File: config.mk
export PLATFORM = asap7
export DESIGN_NAME = uart_transmitter
export DESIGN_NICKNAME = d
export VERILOG_FILES = /design/src/rtl/uart_pkg.sv /design/src/rtl/uart_tx_fifo.sv /design/src/rtl/uart_transmitter.sv
export SDC_FILE = /design/constraint.sdc
export NUM_CORES = 1
export LEC_CHECK = 0
export ABC_AREA = 1
export ABC_CLOCK_PERIOD_IN_PS = 271
export BUFFER_PORTS_ARGS = -buffer_cell BUFx2_ASAP7_75t_R
export CAP_MARGIN = 20
export CELL_PAD_IN_SITES_DETAIL_PLACEMENT = 0
export CELL_PAD_IN_SITES_GLOBAL_PLACEMENT = 1
export CORE_AREA = 1.5 1.5 12.7 12.9
export CORNER = BC
export CTS_CLUSTER_DIAMETER = 8
export DETAILED_ROUTE_END_ITERATION = 16
export DIE_AREA = 0 0 14.2 14.4
export GPL_TIMING_DRIVEN = 0
export PLACE_DENSITY_LB_ADDON = 0.1
export SETUP_SLACK_MARGIN = 40.0
export SYNTH_ARGS = -nofsm -noshare
export SYNTH_HDL_FRONTEND = slang
export SYNTH_HIERARCHICAL = 1
export SYNTH_MINIMUM_KEEP_SIZE = 0
export SYNTH_SLANG_ARGS = --single-unit
File: constraint.sdc
# times in ps, capacitances in fF
create_clock -name clk -period 271 [get_ports clk]
set_input_delay 27.1 -clock clk [delete_from_list [all_inputs] [get_ports clk]]
set_output_delay 27.1 -clock clk [all_outputs]
set_load 2 [all_outputs]
File: src/rtl/uart_pkg.sv
// Shared UART definitions: FSM state encodings, data-bit count and a clog2 helper.
// Used by uart_transmitter and uart_receiver.
package uart_pkg;

    typedef enum logic [2:0] {
        ST_IDLE   = 3'd0,
        ST_START  = 3'd1,
        ST_DATA   = 3'd2,
        ST_PARITY = 3'd3,
        ST_STOP   = 3'd4
    } uart_state_e;

    localparam int unsigned FRAME_BITS = 8;

    function automatic int unsigned clog2(input int unsigned value);
        int unsigned v;
        int unsigned r;
        v = (value > 0) ? value - 1 : 0;
        r = 0;
        while (v > 0) begin
            r = r + 1;
            v = v >> 1;
        end
        return r;
    endfunction

endpackage

File: src/rtl/uart_tx_fifo.sv
// Synchronous input FIFO for the UART transmitter; pointers carry one extra
// wrap bit so full/empty are told apart by the MSB.
module uart_tx_fifo
    import uart_pkg::*;
#(
    parameter int unsigned DEPTH = 4,
    parameter int unsigned WIDTH = 8
) (
    input  logic             clk,
    input  logic             rst_n,
    input  logic             push_i,
    input  logic [WIDTH-1:0] data_i,
    input  logic             pop_i,
    output logic [WIDTH-1:0] data_o,
    output logic             full_o,
    output logic             empty_o
);

    localparam int unsigned AW = clog2(DEPTH);

    logic [AW:0]      wptr_q;
    logic [AW:0]      rptr_q;
    logic [WIDTH-1:0] mem_q [DEPTH];
    logic             do_push;
    logic             do_pop;

    assign empty_o = (wptr_q == rptr_q);
    assign full_o  = (wptr_q[AW] != rptr_q[AW]) && (wptr_q[AW-1:0] == rptr_q[AW-1:0]);
    assign do_push = push_i && !full_o;
    assign do_pop  = pop_i && !empty_o;
    assign data_o  = mem_q[rptr_q[AW-1:0]];

    always_ff @(posedge clk or negedge rst_n) begin
        if (!rst_n) begin
            wptr_q <= '0;
            rptr_q <= '0;
        end else begin
            if (do_push) wptr_q <= wptr_q + (AW+1)'(1);
            if (do_pop)  rptr_q <= rptr_q + (AW+1)'(1);
        end
    end

    // Storage needs no reset; the pointers define which entries are valid.
    always_ff @(posedge clk) begin
        if (do_push) mem_q[wptr_q[AW-1:0]] <= data_i;
    end

endmodule

File: src/rtl/uart_transmitter.sv
// UART transmitter with input FIFO: 8N1 framing, or 8E1 when UART_TX_PARITY_EN
// is defined (adds an even-parity bit after the data bits).
module uart_transmitter
    import uart_pkg::*;
#(
    parameter int unsigned CLOCK_FREQ = 50_000_000,
    parameter int unsigned BAUD_RATE  = 115_200,
    parameter int unsigned FIFO_DEPTH = 4
) (
    input  logic       clk,
    input  logic       rst_n,
    input  logic [7:0] data_in,
    input  logic       data_in_valid,
    output logic       data_in_ready,
    output logic       serial_out,
    output logic       busy
);

    localparam int unsigned CPB    = CLOCK_FREQ / BAUD_RATE;
    localparam int unsigned BAUD_W = (clog2(CPB) < 1) ? 1 : clog2(CPB);
    localparam int unsigned BIT_W  = clog2(FRAME_BITS);

    uart_state_e       state_q, state_d;
    logic [BAUD_W-1:0] baud_q, baud_d;
    logic [BIT_W-1:0]  bit_q, bit_d;
    logic [7:0]        shift_q, shift_d;
    logic              serial_q, serial_d;
    logic              busy_q, busy_d;
`ifdef UART_TX_PARITY_EN
    logic              parity_q, parity_d;
`endif

    logic       fifo_pop;
    logic       fifo_full;
    logic       fifo_empty;
    logic [7:0] fifo_data;
    logic       baud_last;
    logic       load;

    uart_tx_fifo #(
        .DEPTH (FIFO_DEPTH),
        .WIDTH (8)
    ) u_fifo (
        .clk     (clk),
        .rst_n   (rst_n),
        .push_i  (data_in_valid),
        .data_i  (data_in),
        .pop_i   (fifo_pop),
        .data_o  (fifo_data),
        .full_o  (fifo_full),
        .empty_o (fifo_empty)
    );

    assign data_in_ready = !fifo_full;
    assign serial_out    = serial_q;
    assign busy          = busy_q;

    always_ff @(posedge clk or negedge rst_n) begin
        if (!rst_n) begin
            state_q  <= ST_IDLE;
            baud_q   <= '0;
            bit_q    <= '0;
            shift_q  <= '0;
            serial_q <= 1'b1;
            busy_q   <= 1'b0;
`ifdef UART_TX_PARITY_EN
            parity_q <= 1'b0;
`endif
        end else begin
            state_q  <= state_d;
            baud_q   <= baud_d;
            bit_q    <= bit_d;
            shift_q  <= shift_d;
            serial_q <= serial_d;
            busy_q   <= busy_d;
`ifdef UART_TX_PARITY_EN
            parity_q <= parity_d;
`endif
        end
    end

    // serial_d is derived from the next state so the line changes on the same edge as the FSM.
    always_comb begin
        state_d   = state_q;
        baud_d    = baud_q;
        bit_d     = bit_q;
        shift_d   = shift_q;
        serial_d  = serial_q;
        fifo_pop  = 1'b0;
        load      = 1'b0;
`ifdef UART_TX_PARITY_EN
        parity_d  = parity_q;
`endif
        baud_last = (baud_q == BAUD_W'(CPB - 1));

        if (state_q != ST_IDLE) begin
            baud_d = baud_last ? '0 : baud_q + BAUD_W'(1);
        end

        case (state_q)
            ST_IDLE: begin
                baud_d   = '0;
                serial_d = 1'b1;
                if (!fifo_empty) load = 1'b1;
            end
            ST_START: begin
                if (baud_last) begin
                    state_d  = ST_DATA;
                    bit_d    = '0;
                    serial_d = shift_q[0];
                end
            end
            ST_DATA: begin
                if (baud_last) begin
                    shift_d = shift_q >> 1;
                    if (bit_q == BIT_W'(FRAME_BITS - 1)) begin
`ifdef UART_TX_PARITY_EN
                        state_d  = ST_PARITY;
                        serial_d = parity_q;
`else
                        state_d  = ST_STOP;
                        serial_d = 1'b1;
`endif
                    end else begin
                        bit_d    = bit_q + BIT_W'(1);
                        serial_d = shift_q[1];
                    end
                end
            end
            ST_PARITY: begin
                if (baud_last) begin
                    state_d  = ST_STOP;
                    serial_d = 1'b1;
                end
            end
            ST_STOP: begin
                if (baud_last) begin
                    if (!fifo_empty) begin
                        load = 1'b1;
                    end else begin
                        state_d  = ST_IDLE;
                        serial_d = 1'b1;
                    end
                end
            end
            default: begin
                state_d  = ST_IDLE;
                serial_d = 1'b1;
            end
        endcase

        if (load) begin
            fifo_pop = 1'b1;
            shift_d  = fifo_data;
            state_d  = ST_START;
            baud_d   = '0;
            serial_d = 1'b0;
`ifdef UART_TX_PARITY_EN
            parity_d = ^fifo_data;
`endif
        end

        busy_d = (state_d != ST_IDLE) || !fifo_empty;
    end

endmodule
==> results of run 1 <==
-- report_power, final --
group	switching, µW	leakage (µW)	total (µW)	internal [µW]
Sequential	38.9	0.00832	497	458
Combinational	448	0.0295	729	280
Clock	132	0.00111	244	112
Total	620	0.0389	1470	850
-- per-stage QoR --
step | hold WS [ps] | cell area [µm²] | utilization (%) | instances | worst slack, ps
2_1_floorplan | 1.308 | 62.05 | - | 469 | 31.99
3_3_place_gp | 39.51 | 64.81 | 52.37 | 556 | 16.92
3_5_place_dp | 39.60 | 64.81 | 52.37 | 556 | 14.82
4_1_cts | 3.487 | 67.37 | 54.45 | 583 | 42.31
5_1_grt | 2.548 | 67.37 | 54.45 | 583 | 34.95
6_report | 4.170 | 67.37 | 54.45 | 583 | 42.47
-- flip-flops by register name, indices dropped and copies added (netlist names) --
register and count:
baud_q 9, bit_q 3, busy 1, serial_out 1
shift_q 8, state_q 3, u_fifo/mem_q 32, u_fifo/rptr_q 3
u_fifo/wptr_q 3
-- cells in the final DEF, fill, tap and decap left out, types with 17 or more instances in the layout --
master and instances:
AO21x1 18, BUFx2 17, DFFASRHQNx1 31, DFFHQNx1 32
INVx1 60, NAND2x1 22, NAND2x2 37, NAND3x1 41
NOR2x1 45, OAI21x1 54, TIEHIx1 31
-- area by class of cell --
| class | count | area (µm²) | area share [%] |
|---|---|---|---|
| well taps | 82 | 2.391 | 3.549 |
| clock buffers | 12 | 1.268 | 1.883 |
| repair buffers | 16 | 1.312 | 1.948 |
| multi-input cells | 276 | 33.33 | 49.47 |
| flip-flops and latches | 63 | 21.08 | 31.29 |
| plain buffers | 25 | 2.872 | 4.263 |
| clock inverters | 4 | 0.2624 | 0.3895 |
| inverters | 74 | 3.499 | 5.194 |
| tie cells | 31 | 1.356 | 2.013 |
-- logic make-up after synthesis --
| kind of cell | after synthesis | synth area share, % |
|---|---|---|
| and+or+nand+nor | 170 | 34.18 |
| buffers and inverters | 99 | 10.27 |
| AOI/OAI and AO/OA | 95 | 17.66 |
| DFF | 63 | 34.78 |
| xor gates and xnor gates | 11 | 2.959 |
| other | 2 | 0.1443 |
-- worst max-delay path, delay by kind of cell (launching register included) --
family | cells | cell delay [ps]
compound gates | 2 | 28
buf+inv | 5 | 51
simple gates | 3 | 42
flops | 1 | 47
xor+xnor | 2 | 46
-- path summary, 6_finish.rpt --
check,start,end,cells after the start
worst max register to register,u_fifo/rptr_q[0],u_fifo/rptr_q[0],12
worst max-delay path,u_fifo/rptr_q[0],u_fifo/rptr_q[0],12
max in group asynchronous,rst_n,serial_out,2
min in group asynchronous,rst_n,baud_q[0],2
worst min-delay path,data_in[2],u_fifo/mem_q[2][2],3
worst min register to register,shift_q[7],shift_q[7],1
-- routing by layer --
metal	GRT usage, %	up-vias	routed length (µm)
M1	-	1460	-
M2	15.18	2022	423
M3	13.04	102	516
M4	1.535	21	45
M5	2.095	0	21
M6	0	0	0
M7	0	-	0
-- timing repair --
action | 4_1_cts | 5_1_grt
pin swaps | 2 | 0
endpoints found under the setup margin | 3 | 2
endpoints found under the hold margin | 14 | 0
setup buffers | 10 | 0
resized for setup | 2 | 0
hold buffers | 1 | 0
==> run metrics, run 1 <==
status=complete, no violations; Required @ worst endpoint=a little over 300 ps; Synth area leader=DFFASRHQNx1; Max FO, Critical Path=5; Worst Skew=around 3.0 ps; Area Overhead vs Synth=11.16%; Detailed Routing Iterations Pass 1=2; Routed Antenna Nets=0; Rows=between 40 and 50; Max-Cap Viols=0; RSZ-0062 raised after global routing=yes; H-tree depth=3; post-synth cell types=32; Fill cells=694; Avg WL per Cell=between 1.5 and 2 µm; ratio of cells with drive above 1 in the final layout=26.95%; Starting Density=between 40% and 50%; crit share post-route=about 84%; Yosys top cell area share=between 15 and 20%; gpl congestion=between 0.5 and 0.6; clock transition at the registers of the reported paths=17 ps; io pins=14; Gate Count Post-Synth=440; placeable core area=approximately 120 µm²; CP peak stage delay=47 ps; P_leak=about 0.04 µW; f_max=4.376 GHz; Global Route Usage Sum=about 6.5%; Critical Path Sink Type=flop; Die Height=between 10 and 15 µm; global-route wire length before repair=between 1500 and 2000 µm; Yosys Warn Count=33; Port Buffer Count=5; Commonest cells post-synth=62 x INVx1, 54 x OAI21x1, 45 x NOR2x1; Seq cells post-synth=63; Skew-Pair Late Insertion Delay=approximately 46 ps; syn_area_per_cell=roughly 0.14 µm²; cell with the most instances after synthesis=INVx1; Mapped Area=between 60 and 70 µm²; clk root buf=BUFx4; largest net degree at the start of global routing=32; min cycle time layout=roughly 230 ps; slowest stage cell, crit path=DFFASRHQNx1; Vias=around 3600; worst hold-check path type=in -> reg; Worst setup SP type=flop; CP Class=reg -> reg; Iter 0 DRT Violations=51; vias in the first global route=around 3400; R2R Setup Slk=42 ps; CP cell instances=BUFx6f, XNOR2x1, NAND2x2, NOR2x1, INVx2, AND3x4, INVx2, AOI21x1, BUFx6f, INVx3, AOI21x1, XOR2x2; Top FF cell, synth=DFFHQNx1; clk sinks=63; top cells by area, synth=DFFASRHQNx1 19%, DFFHQNx1 15%, NAND3x1 11%; full die area=around 200 µm²; Total Power=around 1500 µW; DPL Wire Length=between 700 and 800 µm; Slew headroom=66.12%; final WL=slightly above 1000 µm; CTS Buffer Depth=2; final slew viol count=0; CTS tree=done; Hold Vio Cnt, Final=0; post-route setup TNS=0 ps; Post-route DRC=0; Seq/Total Area, Yosys=between 30% and 40%; final setup fails=0; Via density=~6.2; grt ovf=0; Antenna Cells=0; asr flop ratio synth=between 40% and 50%; actual slew at the worst max-slew pin=108.4 ps; TritonCTS Buffers=9; Nets=507; CP arrival=approximately 260 ps; DIE WIDTH=14.20 µm; Max VDD drop=between 0.008 and 0.009 V; pwr/cell area=approximately 22000 mW/mm²
No activity file was read; power rests on OpenSTA's default activity.
==> run 2: changes to the inputs <==
--- a/config.mk
+++ b/config.mk
@@ -6,16 +6,16 @@
 export NUM_CORES = 1
 export LEC_CHECK = 0
 export ABC_AREA = 1
-export ABC_CLOCK_PERIOD_IN_PS = 271
+export ABC_CLOCK_PERIOD_IN_PS = 210
 export BUFFER_PORTS_ARGS = -buffer_cell BUFx2_ASAP7_75t_R
 export CAP_MARGIN = 20
 export CELL_PAD_IN_SITES_DETAIL_PLACEMENT = 0
 export CELL_PAD_IN_SITES_GLOBAL_PLACEMENT = 1
-export CORE_AREA = 1.5 1.5 12.7 12.9
+export CORE_AREA = 1.5 1.5 13.1 13.3
 export CORNER = BC
 export CTS_CLUSTER_DIAMETER = 8
 export DETAILED_ROUTE_END_ITERATION = 16
-export DIE_AREA = 0 0 14.2 14.4
+export DIE_AREA = 0 0 14.6 14.8
 export GPL_TIMING_DRIVEN = 0
 export PLACE_DENSITY_LB_ADDON = 0.1
 export SETUP_SLACK_MARGIN = 40.0
==> constraint.sdc (replaced) <==
# times in ps, capacitances in fF
create_clock -name clk -period 210 [get_ports clk]
set_input_delay 21 -clock clk [delete_from_list [all_inputs] [get_ports clk]]
set_output_delay 21 -clock clk [all_outputs]
set_load 2 [all_outputs]
==> run 2 against run 1 <==
The flow now finishes with violations (negative setup slack). Via count up 6.9%. Worst setup slack worse by 59 ps. Total power rose by 49%. First-iteration DRC count rose by 18%. Flip-flop and latch count unchanged. Maximum frequency increased by 0.74%. Count of clock-buffer cells in the layout stayed put. Non-clock buffer count grew 68. Highest routed layer unchanged.
==> run metrics, run 2 (same netlist as run 1, synthesis figures left out) <==
Largest register FFs=32 (unchanged); global-route wire length before repair=1894 µm (+12%); RSZ-0062 raised after global routing=yes; Detailed Routing Iterations Pass 1=4 (+2); pwr/cell area=27340 mW/mm² (+25%); Port Buffer Count=5 (unchanged); Required @ worst endpoint=245 ps (-61 ps); Core Util, Final=59.88% (+5.4 points); Skew-Pair Late Insertion Delay=47 ps (about the same); Max-Cap Viols=0 (unchanged); CP arrival=261 ps (about the same); H-tree depth=3 (unchanged); Total Power=2197 µW (+49%); Post-route DRC=0 (unchanged); P_leak=0.05316 µW (+37%); CP cell instances=BUFx6f, XNOR2x1, NAND2x2, NOR2x1, INVx2, AND3x4, INVx2, AOI21x1, BUFx6f, INVx3, AOI21x1, BUFx3, NAND2x2, OAI21x1; Area Overhead vs Synth=32.55%; Rows=43 (+4.9%); CP peak stage delay=49 ps (+2 ps); vias in the first global route=3821 (+12%); final setup fails=12 (+12); DIE WIDTH=14.60 µm (+2.8%); slowest stage cell, crit path=DFFASRHQNx1; Nets=575 (+13%); full die area=216.1 µm² (+5.7%); clk sinks=63 (unchanged); Fill cells=722 (+4.0%); CTS tree=done; R2R Setup Slk=-17 ps (-59 ps); Seq. cell area=21.08 µm² (unchanged); f_max=4.408 GHz (+0.74%); actual slew at the worst max-slew pin=111.1 ps (+2.730 ps); final WL=1157 µm (+15%); delay-heaviest family, CP=buffers and inverters; worst hold-check path type=in -> async; placeable core area=134.2 µm² (+8.4%); clk root buf=BUFx4; min cycle time layout=226.9 ps (-1.674 ps); Multi-input gate area=37.89 µm² (+14%); status=finished with violations; Max FO, Critical Path=4 (-1); Routed Antenna Nets=0 (unchanged); Hold Vio Cnt, Final=0 (unchanged); commonest non-fill, non-tap cell in the layout=INVx1; worst path bufs/invs=6 (+1); Slew headroom=65.27% (-0.85 points); Die Height=14.80 µm (+2.8%); Vias=3853 (+6.9%); crit share post-route=108.0% (+24 points); final hold slack=2.153 ps (-2.016 ps); Via density=5.882 (-4.9%); most frequent cells in the layout=60 x INVx1, 56 x BUFx3, 54 x OAI21x1; ratio of cells with drive above 1 in the final layout=42.53% (+16 points); Starting Density=45.17% (-3.8 points); Avg WL per Cell=1.766 µm (+2.3%); final slew viol count=0 (unchanged); Max VDD drop=0.01036 V (+26%); DPL Wire Length=755.6 µm (unchanged); grt ovf=0 (unchanged); Critical Path Sink Type=flop; Iter 0 DRT Violations=60 (+18%); TritonCTS Buffers=9 (unchanged); Worst setup SP type=flop; CP Class=reg -> reg; CTS Buffer Depth=2 (unchanged); largest net degree at the start of global routing=32 (unchanged); worst setup margin=-16.85 ps (-59.33 ps); gpl congestion=0.5050 (-2.2%); Worst Skew=3.035 ps (+0.08456 ps); Global Route Usage Sum=7.185% (+0.66 points); io pins=14 (unchanged); clock transition at the registers of the reported paths=15 ps (about the same); failing checks=negative setup slack; Antenna Cells=0 (unchanged)
[run 2: changes by cell type in the layout (fill, tap and decap cells not counted), moves of 4 or more]
cell	before	now
BUFx2	17	21
NAND3x2	1	33
BUFx3	11	56
NAND2x2	37	41
BUFx6f	11	22
NAND2x1	22	18
NAND3x1	41	9
BUFx12f	1	11
[run 2: final timing paths]
kind	start	end	cells past startpoint
max	u_fifo/rptr_q[0]	u_fifo/rptr_q[2]	14
min	rst_n	baud_q[0]	2
max reg2reg	u_fifo/rptr_q[0]	u_fifo/rptr_q[2]	14
min reg2reg	shift_q[7]	shift_q[7]	1
max in group asynchronous	rst_n	serial_out	2
min in group clk	data_in[0]	u_fifo/mem_q[1][0]	3
[run 2: timing repair]
action                                  4_1_cts  5_1_grt
hold buffers                                  2        1
setup buffers                                58       10
gates resized for setup                      65       17
hold endpoints to repair                     33        1
pin swaps                                    36       32
endpoints found under the setup margin       60       61
gates cloned                                  8        0
[run 2: area by class of cell]
| type | instances | share of cell area [%] |
|---|---|---|
| Multi-Input combinational cell | 276 | 47.17 |
| Sequential cell | 63 | 26.24 |
| Timing Repair Buffer | 84 | 11.13 |
| Inverter | 74 | 4.519 |
| Buffer | 25 | 4.428 |
| Tap cell | 86 | 3.122 |
| Tie cell | 31 | 1.688 |
| Clock buffer | 12 | 1.452 |
| Clock inverter | 4 | 0.2541 |
[run 2: per-stage QoR]
step	setup TNS, ps	setup slack, ps	instances	instance area (µm²)
2_1_floorplan	-62.95	-29.00	469	62.34
3_3_place_gp	-206.1	-45.10	560	65.22
3_5_place_dp	-192.6	-44.41	560	65.22
4_1_cts	-107.6	-15.24	644	77.74
5_1_grt	-218.9	-24.15	655	80.34
6_report	-112.4	-16.85	655	80.34
[run 2: metal layers]
metal  routed length [µm]  global-route usage [%]
M2                    434                   14.65
M3                    649                   15.90
M4                     44                   1.874
M5                     28                   2.302
M6                      0                       0
M7                      0                       0
[run 2: worst register-to-register path: cells and delay by family (launching register included)]
kind,cells,stage delay [ps]
xor gates and xnor gates,1,17
AOI/OAI and AO/OA,3,31
buffers and inverters,6,70
DFF,1,49
and+or+nand+nor,4,48
[run 2: power breakdown]
| part | internal [µW] | switching (µW) |
|---|---|---|
| Combinational | 540 | 721 |
| Sequential | 591 | 49.7 |
| Clock | 131 | 164 |
| Total | 1260 | 935 |
==> run 3: changes to the inputs <==
--- a/config.mk
+++ b/config.mk
@@ -9,16 +9,18 @@
 export ABC_CLOCK_PERIOD_IN_PS = 210
 export BUFFER_PORTS_ARGS = -buffer_cell BUFx2_ASAP7_75t_R
 export CAP_MARGIN = 20
-export CELL_PAD_IN_SITES_DETAIL_PLACEMENT = 0
+export CELL_PAD_IN_SITES_DETAIL_PLACEMENT = 1
 export CELL_PAD_IN_SITES_GLOBAL_PLACEMENT = 1
 export CORE_AREA = 1.5 1.5 13.1 13.3
 export CORNER = BC
+export CTS_BUF_LIST = BUFx16f_ASAP7_75t_R
 export CTS_CLUSTER_DIAMETER = 8
 export DETAILED_ROUTE_END_ITERATION = 16
 export DIE_AREA = 0 0 14.6 14.8
 export GPL_TIMING_DRIVEN = 0
 export PLACE_DENSITY_LB_ADDON = 0.1
 export SETUP_SLACK_MARGIN = 40.0
+export SLEW_MARGIN = 20
 export SYNTH_ARGS = -nofsm -noshare
 export SYNTH_HDL_FRONTEND = slang
 export SYNTH_HIERARCHICAL = 1
==> run 3 against run 2 <==
The run still ends with negative setup slack unresolved. Hold slack about the same. Die area unchanged. Final cell count increased by 1.4%. First-iteration DRC count decreased by 10%. Sequential share of layout area decreased by 1.3 points. Non-clock buffer count increased by 9. Combinational power increased by 6%. Register-to-register slack got worse by 3 ps. Via count increased by 6.3%. Design area increased by 5.4%. Critical endpoint unchanged. Highest routed layer unchanged.
==> run metrics, run 3 (same netlist as run 1, synthesis figures left out) <==
status=finished with violations; failing checks=negative setup slack; final WL=1319 µm (+14%); gpl congestion=0.5050 (unchanged); DPL Wire Length=782.3 µm (+3.5%); Nets=584 (+1.6%); Starting Density=45.17% (unchanged); CP cell instances=BUFx6f, XNOR2x1, NAND2x2, NOR2x1, INVx2, AND3x4, INVx2, AOI21x1, BUFx6f, INVx3, AOI21x1, BUFx3, NAND2x2, OAI21x1; clock transition at the registers of the reported paths=9 ps (-7 ps); Core Util, Final=63.10% (+3.2 points); Antenna Cells=0 (unchanged); Slew headroom=64.94% (-0.33 points); f_max=4.355 GHz (-1.2%); full die area=216.1 µm² (unchanged); H-tree depth=3 (unchanged); most frequent cells in the layout=61 x INVx1, 54 x OAI21x1, 54 x BUFx3; largest net degree at the start of global routing=32 (unchanged); ratio of cells with drive above 1 in the final layout=44.12% (+1.6 points); Max FO, Critical Path=4 (unchanged); Largest register FFs=32 (unchanged); Vias=4094 (+6.3%); vias in the first global route=4090 (+7.0%); Area Overhead vs Synth=39.67%; final slew viol count=0 (unchanged); delay-heaviest family, CP=buffers and inverters; worst path bufs/invs=6 (unchanged); Max VDD drop=0.01468 V (+42%); worst slack, placed=-45.02 ps (-0.6092 ps); Iter 0 DRT Violations=54 (-10%); grt ovf=0 (unchanged); Global Route Usage Sum=7.971% (+0.79 points); worst hold-check path type=in -> async; Port Buffer Count=5 (unchanged); Worst Skew=3.107 ps (+0.07122 ps); pwr/cell area=30720 mW/mm² (+12%); DIE WIDTH=14.60 µm (unchanged); io pins=14 (unchanged); min cycle time layout=229.6 ps (+2.769 ps); slowest stage cell, crit path=DFFASRHQNx1; final setup fails=14 (+2); CTS tree=done; Critical Path Sink Type=flop; global-route wire length before repair=2115 µm (+12%); crit path from=u_fifo/rptr_q[0]; CP Class=reg -> reg; Via density=6.166 (+4.8%); RSZ-0062 raised after global routing=yes; Rows=43 (unchanged); Routed Antenna Nets=0 (unchanged); actual slew at the worst max-slew pin=112.2 ps (+1.058 ps); Die Height=14.80 µm (unchanged); worst reg2reg path startpoint=u_fifo/rptr_q[0]; commonest non-fill, non-tap cell in the layout=INVx1; CTS Buffer Depth=2 (unchanged); placeable core area=134.2 µm² (unchanged); Required @ worst endpoint=234 ps (-11 ps); clk sinks=63 (unchanged); worst setup margin=-19.62 ps (-2.769 ps); Post-route DRC=0 (unchanged); CP arrival=253 ps (-8 ps); CTS Hold Bufs=0 (-2); Worst setup SP type=flop; TritonCTS Buffers=9 (unchanged); P_leak=0.05851 µW (+10%); Detailed Routing Iterations Pass 1=2 (-2); Avg WL per Cell=1.986 µm (+12%); Skew-Pair Late Insertion Delay=37 ps (-10 ps); crit share post-route=109.3% (+1.3 points); Max-Cap Viols=0 (unchanged); CP peak stage delay=47 ps (-2 ps); clk root buf=BUFx16f; Hold Vio Cnt, Final=0 (unchanged)
==> run 3: metrics by stage <==
stage                     power [µW]  setup TNS [ps]  hold slack (ps)  area (µm²)  cells
after floorplan                 1465          -62.95           -4.792       62.34    469
after global placement          1544          -206.1            39.35       65.22    560
after detailed placement        1555          -194.0            39.77       65.22    560
after CTS                       2577          -140.9            3.342       82.52    649
after global routing            2680          -259.6            3.633       84.65    664
final                           2600          -145.6            2.161       84.65    664
==> run 3: worst paths after layout <==
check / depth (start not counted) / end / slack (ps)
max in group asynchronous: 1 / serial_out / 161
min: 1 / baud_q[4] / 2
max: 14 / u_fifo/rptr_q[2] / -20
max reg2reg: 14 / u_fifo/rptr_q[2] / -20
min in group clk: 3 / u_fifo/mem_q[1][5] / 16
min reg2reg: 1 / shift_q[7] / 40
==> run 3: area by class of cell <==
cell class / count / area (µm²)
Timing Repair Buffer: 93 / 11.02
Fill cell: 894 / 49.51
Buffer: 25 / 3.703
Inverter: 74 / 3.630
Multi-Input combinational cell: 276 / 38.11
Clock inverter: 7 / 0.3499
Sequential cell: 63 / 21.08
Tie cell: 31 / 1.356
Clock buffer: 9 / 2.887
Tap cell: 86 / 2.508
==> run 3: metal layers <==
| layer | track usage (%) | routed length (µm) | vias to the layer above |
|---|---|---|---|
| M3 | 18.17 | 757 | 102 |
| M1 | - | - | 1584 |
| M5 | 2.786 | 39 | 0 |
| M7 | 0 | 0 | - |
| M4 | 1.360 | 42 | 29 |
| M6 | 0 | 0 | 0 |
| M2 | 16.07 | 480 | 2379 |
==> run 3: worst register-to-register path: stages (launching register included) <==
cell,delay [ps]
DFFASRHQNx1,47
BUFx6f,18
XNOR2x1,17
NAND2x2,10
NOR2x1,11
INVx2,10
AND3x4,21
INVx2,5
AOI21x1,10
BUFx6f,14
INVx3,5
AOI21x1,16
BUFx3,19
NAND2x2,7
OAI21x1,5
==> run 3: power by group <==
part | internal, µW | total, µW | leakage, µW | switching [µW]
combinational | 584 | 1340 | 0.0471 | 760
sequential | 596 | 647 | 0.00832 | 51.0
clock | 396 | 610 | 0.00310 | 214
==> run 3: repair_timing <==
item                       CTS  global route
cloned                      10             0
setup buffers               63            15
gates resized for setup     92            17
pin swaps                   53            30
setup endpoints to repair   60            59
